## src/rtl/pdp8_ifu_fetch_initiator.sv

```systemverilog
// PDP-8 instruction-fetch initiator: issues single-cycle memory reads and hands words to decode.
// Optional accepted-instruction counter on fetch_count is enabled by defining IFU_FETCH_STATS_EN.
module pdp8_ifu_fetch_initiator #(
    parameter int          RD_LATENCY = 2,
    parameter logic [11:0] RESET_PC   = 12'o0200
) (
    input  logic        clk,
    input  logic        reset,
    input  logic        start,
    input  logic [11:0] base_addr,
    input  logic        halt,
    output logic        ifu_rd_req,
    output logic [11:0] ifu_rd_addr,
    input  logic [11:0] ifu_rd_data,
    output logic [11:0] instr,
    output logic [11:0] instr_pc,
    output logic        instr_valid,
    input  logic        instr_ack,
    input  logic        pc_load,
    input  logic [11:0] pc_load_addr,
    output logic        busy,
    output logic [15:0] fetch_count
);

    localparam logic [1:0] S_IDLE = 2'd0;
    localparam logic [1:0] S_REQ  = 2'd1;
    localparam logic [1:0] S_WAIT = 2'd2;
    localparam logic [1:0] S_HOLD = 2'd3;

    logic [1:0]  state;
    logic [11:0] pc;
    logic [2:0]  lat_cnt;
    logic        flush;
    logic [11:0] next_pc;
    logic        redirect;

    // flush doubles as "pc already redirected" while holding, so no +1 is applied on ack.
    always_comb begin
        next_pc = pc + 12'd1;
        if (pc_load)
            next_pc = pc_load_addr;
        else if (flush)
            next_pc = pc;
    end

    // A redirect arriving on the last wait cycle must still discard the stale word.
    assign redirect = flush || pc_load;

    // NOTE: state uses non-blocking assignments so every register updates from pre-edge values.
    always_ff @(posedge clk or posedge reset) begin
        if (reset) begin
            state       <= S_IDLE;
            pc          <= RESET_PC;
            lat_cnt     <= '0;
            flush       <= 1'b0;
            ifu_rd_req  <= 1'b0;
            ifu_rd_addr <= '0;
            instr       <= '0;
            instr_pc    <= '0;
            instr_valid <= 1'b0;
            busy        <= 1'b0;
        end else begin
            ifu_rd_req  <= 1'b0;
            ifu_rd_addr <= '0;
            case (state)
                S_IDLE: begin
                    if (start) begin
                        pc          <= base_addr;
                        flush       <= 1'b0;
                        state       <= S_REQ;
                        busy        <= 1'b1;
                        ifu_rd_req  <= 1'b1;
                        ifu_rd_addr <= base_addr;
                    end else if (pc_load) begin
                        pc <= pc_load_addr;
                    end
                end
                S_REQ: begin
                    lat_cnt <= 3'(RD_LATENCY - 1);
                    state   <= S_WAIT;
                    if (pc_load) begin
                        pc    <= pc_load_addr;
                        flush <= 1'b1;
                    end
                end
                S_WAIT: begin
                    if (lat_cnt == 3'd0) begin
                        if (redirect) begin
                            flush       <= 1'b0;
                            state       <= S_REQ;
                            ifu_rd_req  <= 1'b1;
                            ifu_rd_addr <= pc_load ? pc_load_addr : pc;
                            pc          <= pc_load ? pc_load_addr : pc;
                        end else begin
                            instr       <= ifu_rd_data;
                            instr_pc    <= pc;
                            instr_valid <= 1'b1;
                            state       <= S_HOLD;
                        end
                    end else begin
                        lat_cnt <= lat_cnt - 3'd1;
                        if (pc_load) begin
                            pc    <= pc_load_addr;
                            flush <= 1'b1;
                        end
                    end
                end
                S_HOLD: begin
                    if (instr_ack) begin
                        instr_valid <= 1'b0;
                        pc          <= next_pc;
                        flush       <= 1'b0;
                        if (halt) begin
                            state <= S_IDLE;
                            busy  <= 1'b0;
                        end else begin
                            state       <= S_REQ;
                            ifu_rd_req  <= 1'b1;
                            ifu_rd_addr <= next_pc;
                        end
                    end else if (pc_load) begin
                        pc    <= pc_load_addr;
                        flush <= 1'b1;
                    end
                end
                default: begin
                    state <= S_IDLE;
                    busy  <= 1'b0;
                end
            endcase
        end
    end

`ifdef IFU_FETCH_STATS_EN
    logic accept;
    assign accept = (state == S_HOLD) && instr_ack;

    always_ff @(posedge clk or posedge reset) begin
        if (reset)
            fetch_count <= '0;
        else if (accept)
            fetch_count <= fetch_count + 16'd1;
    end
`else
    assign fetch_count = '0;
`endif

endmodule

```

## config.mk

```make
export PLATFORM = asap7
export DESIGN_NAME = pdp8_ifu_fetch_initiator
export DESIGN_NICKNAME = d
export VERILOG_FILES = /design/src/rtl/pdp8_ifu_fetch_initiator.sv
export SDC_FILE = /design/constraint.sdc
export NUM_CORES = 1
export LEC_CHECK = 0
export ABC_AREA = 1
export ABC_CLOCK_PERIOD_IN_PS = 285
export CAP_MARGIN = 20
export CORE_ASPECT_RATIO = 0.5
export CORE_UTILIZATION = 44
export CORNER = TC
export CTS_BUF_LIST = BUFx2_ASAP7_75t_R
export DETAILED_ROUTE_END_ITERATION = 10
export DONT_BUFFER_PORTS = 1
export GPL_TIMING_DRIVEN = 0
export PLACE_DENSITY_LB_ADDON = 0.05
export SLEW_MARGIN = 20
export SYNTH_ARGS = -nofsm -noshare
export SYNTH_HDL_FRONTEND = slang
export SYNTH_SLANG_ARGS = --single-unit
```

## constraint.sdc

```tcl
# times in ps, capacitances in fF
create_clock -name clk -period 285 [get_ports clk]
set_input_delay 42.75 -clock clk [delete_from_list [all_inputs] [get_ports clk]]
set_output_delay 42.75 -clock clk [all_outputs]
set_load 10 [all_outputs]
```

==> results of run 1 <==
layer usage:
layer  up-vias  wire [um]
M1        1460          -
M2        2021        485
M3         220        441
M4          48        148
M5           0         49
M6           0          0
M7           -          0
timing repair:
| item | 4_1_cts | 5_1_grt |
|---|---|---|
| endpoints found under the setup margin | 0 | 1 |
| setup buffers | 0 | 1 |
| hold buffers | 36 | 5 |
| endpoints found under the hold margin | 54 | 6 |
kinds of logic (layout without fill, tap and decap cells):
logic type,after synthesis,count (layout),synth area share
XOR/XNOR,1,1,0.00298
other,2,73,0.00163
AO/OA/AOI/OAI,102,102,0.196
AND/OR/NAND/NOR,140,140,0.265
buffers and inverters,109,169,0.132
flip-flops,57,57,0.402
flip-flops by register name (all words and copies together) (netlist names):
| signal | cells |
|---|---|
| instr_pc | 12 |
| state | 2 |
| busy | 1 |
| ifu_rd_addr | 12 |
| ifu_rd_req | 1 |
| instr_valid | 1 |
| lat_cnt | 3 |
| flush | 1 |
| pc | 12 |
| instr | 12 |
power by group through the flow:
stage | clock [uW] | sequential (uW) | combinational, uW
floorplan | 0 | 427 | 804
global placement | 0 | 435 | 867
detailed placement | 0 | 435 | 872
CTS | 139 | 427 | 887
global route | 148 | 432 | 922
finish | 137 | 426 | 888
tightest hold or removal path, delay by kind of cell:
kind | cells | cell delay, ps
AOI/OAI and AO/OA | 2 | 38
and+or+nand+nor | 1 | 8
final cells by class:
class	count	area, um^2	area share
Clock inverter	6	0.423	0.00668
Inverter	73	3.38	0.0534
Timing Repair Buffer	44	3.57	0.0564
Multi-Input combinational cell	243	25.0	0.395
Buffer	36	3.76	0.0594
Clock buffer	10	0.729	0.0115
Tap cell	56	1.63	0.0258
Sequential cell	57	21.6	0.341
Tie cell	73	3.19	0.0504
path summary, 6_finish.rpt:
| kind | startpoint | endpoint | slack (ps) |
|---|---|---|---|
| min reg2reg | lat_cnt[2] | lat_cnt[2] | 68 |
| min in group asynchronous | reset | instr_pc[5] | 13 |
| max | flush | ifu_rd_addr[11] | 7 |
| max in group asynchronous | reset | lat_cnt[2] | 220 |
| min | pc_load_addr[11] | pc[11] | 5 |
| max reg2reg | flush | ifu_rd_addr[11] | 7 |
cell usage after synthesis, types with 3 or more instances:
master       instances  area, um^2
NAND3x1              4       0.642
NAND2x2              7        1.02
NOR3x1               8        1.28
OA21x2               6       0.612
NAND2x1             35        3.06
INVx1               67        2.93
DFFASRHQNx1         57        21.6
AOI21x1             23        2.68
AND2x4               3       0.437
INVx3                3       0.219
OAI21x1             22        2.57
OR3x1                4       0.350
BUFx3                4       0.350
NOR2x2               5       0.729
AND2x2              14        1.22
BUFx6f               9        1.31
AND3x1              27        2.36
NOR2x1              28        2.45
BUFx2               20        1.46
AO21x1              46        4.02
metrics by stage:
stage               worst slack (ps)  setup TNS [ps]  power [uW]
floorplan                       23.6               0        1230
global placement               -40.3           -40.3        1300
detailed placement              29.9               0        1310
CTS                             5.98               0        1450
global route                  -0.345          -0.345        1500
finish                          7.48               0        1450
==> results_dict.tcl, run 1 <==
set metrics [dict create \
    peakVddDrop_v 0.00770 \
    whs_ps 4.53 \
    cts_root_buf "BUFx2" \
    drive_above_1_share 0.264 \
    grt_pass1_wl_um 1710 \
    numCtsBuffers 9 \
    final_common_cell "BUFx2" \
    status "finished, final reports clean" \
    grt.m3_usage 0.130 \
    min_path_type "in2reg" \
    grt_start_max_net_pins 24 \
    dp_cells 540 \
    crit_path_frequent_cell "BUFx2" \
    cp-start-kind "flip-flop" \
    syn-cell-area_um2 53.8 \
    vias 3749 \
    design.core.area_um2 118 \
    endpoint_kind "flip-flop" \
    ys_seq_elements 57 \
    seq_power_share 0.294 \
    synth-seq-area-share 0.402 \
    cp_max_fo 10 \
    hold_depth 3 \
    switching_share 0.540 \
    clk_pin_slew_worst_paths_ps 33 \
    hold_viol_final 0 \
    use_m4 0.0414 \
    drtPass1Iterations 4 \
    final_area_um2 63.3 \
    clkPwrFrac 0.094 \
    slew_headroom 0.664 \
    route.detailed.drc 0 \
    ys_warn_count 1 \
    clock_latency_ps 65 \
    top_usage_layer "M2" \
    min_period_over_period 0.974 \
    grt_overflow_total 0 \
    row_count 28 \
    synth_ff_type "DFFASRHQNx1" \
    drt_iter0_drc 83 \
    p_sw_uw 784 \
    nets 579 \
    clock.fmax_mhz 3600 \
    worstPathCellList "INVx3 > NOR2x2 > INVx1 > AND3x4 > BUFx6f > AOI21x1 > BUFx2 > NAND2x1 > BUFx2" \
    final_util 0.536 \
    critical_path.max_stage_delay_ps 73 \
    antennaDiodeCount 0 \
    htreeDepth 3 \
    cts_tree "built" \
    drv_cap 0 \
    skew_ps 6.17 \
    synthCells 411 \
    syn2layout_area_growth_pct 17.6 \
    finalNonFillerCells 598 \
    cp.arrival_ps 326 \
    comb_power_share 0.612 \
    timing.critical_path.buf_inv 5 \
    port_buffers 0 \
    io_pins 97 \
    drt-wirelength-per-cell_um 1.88 \
    routed_wl_um 1130 \
    layout_common_cells "BUFx2, INVx1, DFFASRHQNx1, TIEHIx1, AO21x1" \
    cellInternalPower_uw 667 \
    max_slew.worst_pin.slew_ps 108 \
    async_flop_share 1.00 \
    grt_pass1_vias 3432 \
    cp.depth 9 \
    drtAntennaViolNets 0 \
    cp.required_ps 334 \
    vias_per_cell 6.27 \
    setup_viol 0 \
    design.die.area_um2 173 \
    cellLeakagePower_uw 0.0444 \
    clock-sinks 57 \
    place_congestion 0.535 \
    place_area_um2 59.1 \
    slew_violations 0 \
    path_delay_family "buffers and inverters" \
    p_per_area_nw_per_um2 22900 \
    crit_type "reg2reg" \
    num-fill-cells 682 \
    layout_min_cycle_time_ps 278 \
    grt_use_total 0.0804 \
    dp.final_hpwl_um 872 \
    use_m2 0.202 \
    cts_resized 0 \
    slowest_stage "DFFASRHQNx1" \
    cts.path.max_buffers 2 \
    start_util 0.456 \
    r2r_cells 9 \
    die_h_um 9.82 \
    syn_area_per_cell_um2 0.131 \
    die-width_um 17.6 \
    ys_types 35 \
]
Power figures use the tool's default switching activity.
==> run 2, diff against run 1 <==
--- a/config.mk
+++ b/config.mk
@@ -6,7 +6,7 @@
 export NUM_CORES = 1
 export LEC_CHECK = 0
 export ABC_AREA = 1
-export ABC_CLOCK_PERIOD_IN_PS = 285
+export ABC_CLOCK_PERIOD_IN_PS = 335
 export CAP_MARGIN = 20
 export CORE_ASPECT_RATIO = 0.5
 export CORE_UTILIZATION = 44
==> constraint.sdc (replaced) <==
# times in ps, capacitances in fF
create_clock -name clk -period 335 [get_ports clk]
set_input_delay 50.25 -clock clk [delete_from_list [all_inputs] [get_ports clk]]
set_output_delay 50.25 -clock clk [all_outputs]
set_load 10 [all_outputs]
==> run 2 against run 1 <==
Flip-flop and latch count unchanged. Clock power down 15%. Maximum frequency up 5.8%. Sequential share of layout area up 0.57 points. Routed wire length down 0.18%. Critical path type unchanged. Setup slack better by 65 ps. Count of clock-buffer cells in the layout unchanged. Largest cell class unchanged. Clock skew down 0.29 ps. Final cell count down 2.3%.
==> results_dict.tcl, run 2 (same netlist as run 1, synthesis figures left out) <==
set metrics [dict create \
    grt_use_total 0.0800 \
    place_area_um2 59.1 \
    row_count 28 \
    peakVddDrop_v 0.00654 \
    final_area_um2 62.3 \
    p_per_area_nw_per_um2 19700 \
    design.core.area_um2 118 \
    antennaDiodeCount 0 \
    clock-sinks 57 \
    grt_overflow_total 0 \
    die-width_um 17.6 \
    nets 565 \
    final_util 0.528 \
    dr_wl_m3_um 434 \
    drtAntennaViolNets 0 \
    setup_viol 0 \
    cts_resized 0 \
    htreeDepth 3 \
    dr_wl_m4_um 146 \
    cp.required_ps 381 \
    cts_setup_buffers 0 \
    crit_type "reg2reg" \
    grt_pass1_wl_um 1700 \
    design.die.area_um2 173 \
    io_pins 97 \
    slew_violations 0 \
    max_slew.worst_pin.slew_ps 109 \
    fin_tns_setup_ps 0 \
    cts.path.max_buffers 2 \
    drtPass1Iterations 4 \
    grt_pass1_vias 3316 \
    status "finished, final reports clean" \
    seq_area_um2 21.6 \
    drt_iter0_drc 69 \
    clock_latency_ps 64 \
    clock.fmax_mhz 3810 \
    rsz0062_at_grt "no" \
    setup.worst_path.start "state[0]" \
    cellLeakagePower_uw 0.0433 \
    port_buffers 0 \
    m2Wirelength_um 488 \
    route.detailed.drc 0 \
    syn2layout_area_growth_pct 15.7 \
    skew_ps 5.88 \
    min-delay-start "pc_load_addr[11]" \
    slew_headroom 0.661 \
    multi_input_area_um2 25.0 \
    drv_cap 0 \
    clk_pin_slew_worst_paths_ps 34 \
    drt-wirelength-per-cell_um 1.92 \
    num-fill-cells 679 \
    place_congestion 0.535 \
    cts_root_buf "BUFx2" \
    die_h_um 9.82 \
    start_util 0.456 \
    cp-start-kind "flip-flop" \
    min_path_type "in2reg" \
    vias 3713 \
    drive_above_1_share 0.244 \
    grt_start_max_net_pins 24 \
    numCtsBuffers 9 \
    final_common_cell "INVx1" \
    vias_per_cell 6.36 \
    routed_wl_um 1120 \
    min_period_over_period 0.783 \
    cts_tree "built" \
    endpoint_kind "flip-flop" \
    hold_viol_final 0 \
    dp.final_hpwl_um 872 \
    cp.arrival_ps 308 \
    cp_max_fo 10 \
    layout_min_cycle_time_ps 262 \
    r2r-start "state[0]" \
    layout_common_cells "INVx1, BUFx2, DFFASRHQNx1, TIEHIx1, AO21x1" \
]
-- run 2: cell types whose count changed in the layout (fill, tap and decap cells not counted) --
cell,previous run,this run
BUFx2,71,58
BUFx3,5,4
-- run 2: critical path, stage by stage (launching register included) --
cell	delay, ps
DFFASRHQNx1	92
INVx3	18
NOR2x1	21
AND2x4	28
AND2x4	23
INVx5	13
BUFx6f	22
AO21x1	21
-- run 2: report_power, final --
part	internal, uW	switching, uW
registers	309	53.4
clock network	36.0	80.2
logic	215	531
total	560	665
-- run 2: metrics by stage --
step	power, uW	hold WS [ps]	worst slack, ps	std cells
final	1220	5.04	72.7	584
after global routing	1270	0.520	66.0	584
after CTS	1230	0.438	76.5	576
after detailed placement	1110	55.4	79.9	540
after global placement	1110	58.2	2.18	538
after floorplan	1050	57.3	66.1	482
-- run 2: timing repair --
| action | 4_1_cts | 5_1_grt |
|---|---|---|
| endpoints found under the hold margin | 35 | 13 |
| endpoints found under the setup margin | 0 | 0 |
| hold buffers | 20 | 8 |
-- run 2: cell type report --
type	count	area share
multi-input combinational	243	0.401
sequential	57	0.347
buffer	36	0.0604
inverter	73	0.0543
tie	73	0.0513
timing repair buffer	30	0.0407
tap	56	0.0262
clock buffer	10	0.0117
clock inverter	6	0.00679
-- run 2: final timing paths --
| check | endpoint | cells past startpoint | slack (ps) |
|---|---|---|---|
| worst min register to register | lat_cnt[2] | 2 | 68 |
| min in group asynchronous | pc[8] | 3 | 13 |
| max in group asynchronous | pc[7] | 4 | 232 |
| worst max-delay path | instr[3] | 7 | 73 |
| worst min-delay path | ifu_rd_addr[11] | 4 | 5 |
| worst max register to register | instr[3] | 7 | 73 |
-- run 2: metal layers --
layer | track usage | vias to the layer above | part of all wire
M1 | - | 1432 | -
M6 | 0 | 0 | 0
M5 | 0.0267 | 0 | 0.046
M3 | 0.128 | 219 | 0.39
M7 | 0 | - | 0
M2 | 0.201 | 2013 | 0.43
M4 | 0.0430 | 49 | 0.13
==> run 3, diff against run 2 <==
--- a/config.mk
+++ b/config.mk
@@ -5,8 +5,8 @@
 export SDC_FILE = /design/constraint.sdc
 export NUM_CORES = 1
 export LEC_CHECK = 0
-export ABC_AREA = 1
-export ABC_CLOCK_PERIOD_IN_PS = 335
+export ABC_AREA = 0
+export ABC_CLOCK_PERIOD_IN_PS = 220
 export CAP_MARGIN = 20
 export CORE_ASPECT_RATIO = 0.5
 export CORE_UTILIZATION = 44
==> constraint.sdc (replaced) <==
# times in ps, capacitances in fF
create_clock -name clk -period 220 [get_ports clk]
set_input_delay 33 -clock clk [delete_from_list [all_inputs] [get_ports clk]]
set_output_delay 33 -clock clk [all_outputs]
set_load 10 [all_outputs]
==> run 3 against run 2 <==
The run now ends with negative setup slack unresolved. Sequential share of layout area shrank 2.1 points. Flip-flop and latch count stayed put. Routed wire length grew 12%. Hold slack got worse by 0.55 ps. Core utilization up 12 points. Global-route usage rose by 1.6 points. Power up 67%. Largest power group unchanged.
==> results_dict.tcl, run 3 <==
set metrics [dict create \
    status "complete, but fails checks" \
    violations "negative setup slack" \
    synth-seq-area-share 0.455 \
    synthXorXnorAreaFrac 0.0209 \
    min_period_over_period 1.27 \
    place_area_um2 53.9 \
    endpoint_kind "flip-flop" \
    drtAntennaViolNets 0 \
    crit_type "reg2reg" \
    clock_latency_ps 64 \
    synth_comb_area_leader "compound AO/OA/AOI/OAI gates" \
    io_pins 97 \
    layout_min_cycle_time_ps 280 \
    syn_area_per_cell_um2 0.137 \
    vias 4019 \
    grt_pass1_wl_um 1860 \
    final_common_cell "BUFx2" \
    critical_path.max_stage_delay_ps 81 \
    yosysMostFrequentCell "DFFASRHQNx1" \
    drtPass1Iterations 4 \
    num-fill-cells 555 \
    setup_viol 50 \
    start_util 0.462 \
    grt_pass1_vias 3612 \
    slew_violations 0 \
    cts_root_buf "BUFx2" \
    min_path_type "in2reg" \
    max_slew.worst_pin.slew_ps 106 \
    grt_use_total 0.0961 \
    place_congestion 0.574 \
    drt_iter0_drc 75 \
    clock.fmax_mhz 3570 \
    row_count 26 \
    cellLeakagePower_uw 0.0556 \
    skew_ps 6.38 \
    design.die.area_um2 156 \
    total_power_uw 2050 \
    port_buffers 0 \
    rsz0062_at_grt "yes" \
    dr_wl_m3_um 575 \
    final_util 0.645 \
    layout_common_cells "BUFx2, DFFASRHQNx1, TIEHIx1, AO21x1, BUFx3" \
    final_area_um2 66.2 \
    die_h_um 9.35 \
    vias_per_cell 6.72 \
    drt-wirelength-per-cell_um 2.10 \
    synth-compound-area-share 0.243 \
    numCtsBuffers 9 \
    route.detailed.drc 0 \
    drive_above_1_share 0.498 \
    design.core.area_um2 103 \
    antennaDiodeCount 0 \
    cts_tree "built" \
    yosys.area.top_type "DFFASRHQNx1" \
    synth-simple-area-share 0.175 \
    worstPathCellList "OR2x2 > OR5x1 > OR3x1 > OA211x2 > AO221x2" \
    slew_headroom 0.669 \
    cp.arrival_ps 339 \
    ys_warn_count 1 \
    dr_wl_m4_um 147 \
    async_flop_share 1.00 \
    routed_wl_um 1250 \
    die-width_um 16.7 \
    grt_overflow_total 0 \
    drv_cap 0 \
    htreeDepth 3 \
    cp-start-kind "flip-flop" \
    cts.path.max_buffers 2 \
    peakVddDrop_v 0.00823 \
    cp.required_ps 278 \
    syn-cell-area_um2 47.5 \
    grt_start_max_net_pins 58 \
    yosys-top-cells-area "DFFASRHQNx1, AO21x1, OA21x2" \
    p_per_area_nw_per_um2 30900 \
    worst_slack_ps -60.5 \
    cp_max_fo 5 \
    fin_tns_setup_ps -1531 \
    clk_pin_slew_worst_paths_ps 35 \
    slowest_stage "DFFASRHQNx1" \
    synthCells 348 \
    synthAdderAreaFrac 0.00276 \
    nets 583 \
    ys_seq_elements 57 \
    netlist.area_leader.share 0.455 \
    synth_ff_type "DFFASRHQNx1" \
    m2Wirelength_um 486 \
    dp.final_hpwl_um 807 \
    syn2layout_area_growth_pct 39.4 \
    clock-sinks 57 \
    ys_types 34 \
    hold_viol_final 0 \
    synthTopCellsByCount "DFFASRHQNx1, INVx1, AO21x1, BUFx2, OA21x2" \
]
==> run 3: metrics by stage <==
| stage | std cells | setup slack, ps | hold WS, ps |
|---|---|---|---|
| final | 598 | -60.5 | 4.49 |
| after global routing | 598 | -62.0 | 0.324 |
| after CTS | 579 | -59.4 | 0.00441 |
| after detailed placement | 471 | -75.9 | 42.2 |
| after global placement | 471 | -74.5 | 41.9 |
| after floorplan | 419 | -61.3 | 40.9 |
==> run 3: critical path, delay by kind of cell (launching register included) <==
kind | cells | cell delay [ps]
flip-flops | 1 | 81
AND/OR/NAND/NOR | 3 | 122
AO/OA/AOI/OAI | 2 | 70
==> run 3: what timing repair did <==
action                                  in CTS  in global routing
hold buffers                                51                 13
endpoints found under the setup margin      51                 68
gates resized for setup                     39                 23
pin swaps                                   23                  9
endpoints found under the hold margin       38                 36
setup buffers                               35                  4
gates cloned                                 6                  0
==> run 3: metal layers <==
| metal | track usage | vias up | share of wire |
|---|---|---|---|
| M1 | - | 1472 | - |
| M2 | 0.224 | 2175 | 0.39 |
| M3 | 0.176 | 317 | 0.46 |
| M4 | 0.0467 | 55 | 0.12 |
| M5 | 0.0237 | 0 | 0.036 |
| M6 | 0 | 0 | 0 |
| M7 | 0 | - | 0 |
==> run 3: final timing paths <==
check | startpoint | endpoint | slack, ps | cells after the start
worst min register to register | busy | busy | 59 | 1
worst max register to register | pc[3] | pc[6] | -60 | 5
min in group asynchronous | reset | pc[1] | 18 | 5
worst max-delay path | pc[3] | pc[6] | -60 | 5
worst min-delay path | start | busy | 4 | 4
max in group asynchronous | reset | pc[7] | 135 | 6
==> run 3: area by class of cell <==
cell class	count	area, um^2	share of cell area
clock inverter	7	0.554	0.00836
timing repair buffer	111	10.1	0.153
sequential	57	21.6	0.326
clock buffer	9	0.656	0.00991
buffer	35	3.83	0.0579
inverter	51	2.68	0.0405
tap	52	1.52	0.0229
tie	73	3.19	0.0482
multi-input combinational	203	22.0	0.333
==> run 3: kinds of logic (layout without fill, tap and decap cells) <==
kind of cell / Yosys count / in the layout
AOI/OAI and AO/OA: 105 / 105
xor gates and xnor gates: 6 / 6
adders and majority gates: 1 / 1
buffers and inverters: 86 / 213
DFF: 57 / 57
other: 2 / 73
and+or+nand+nor: 91 / 91
==> run 3: power breakdown <==
group	switching [uW]	total [uW]	internal (uW)
logic	803	1300	496
registers	77.1	571	493
clock network	125	180	54.7
total	1000	2050	1040
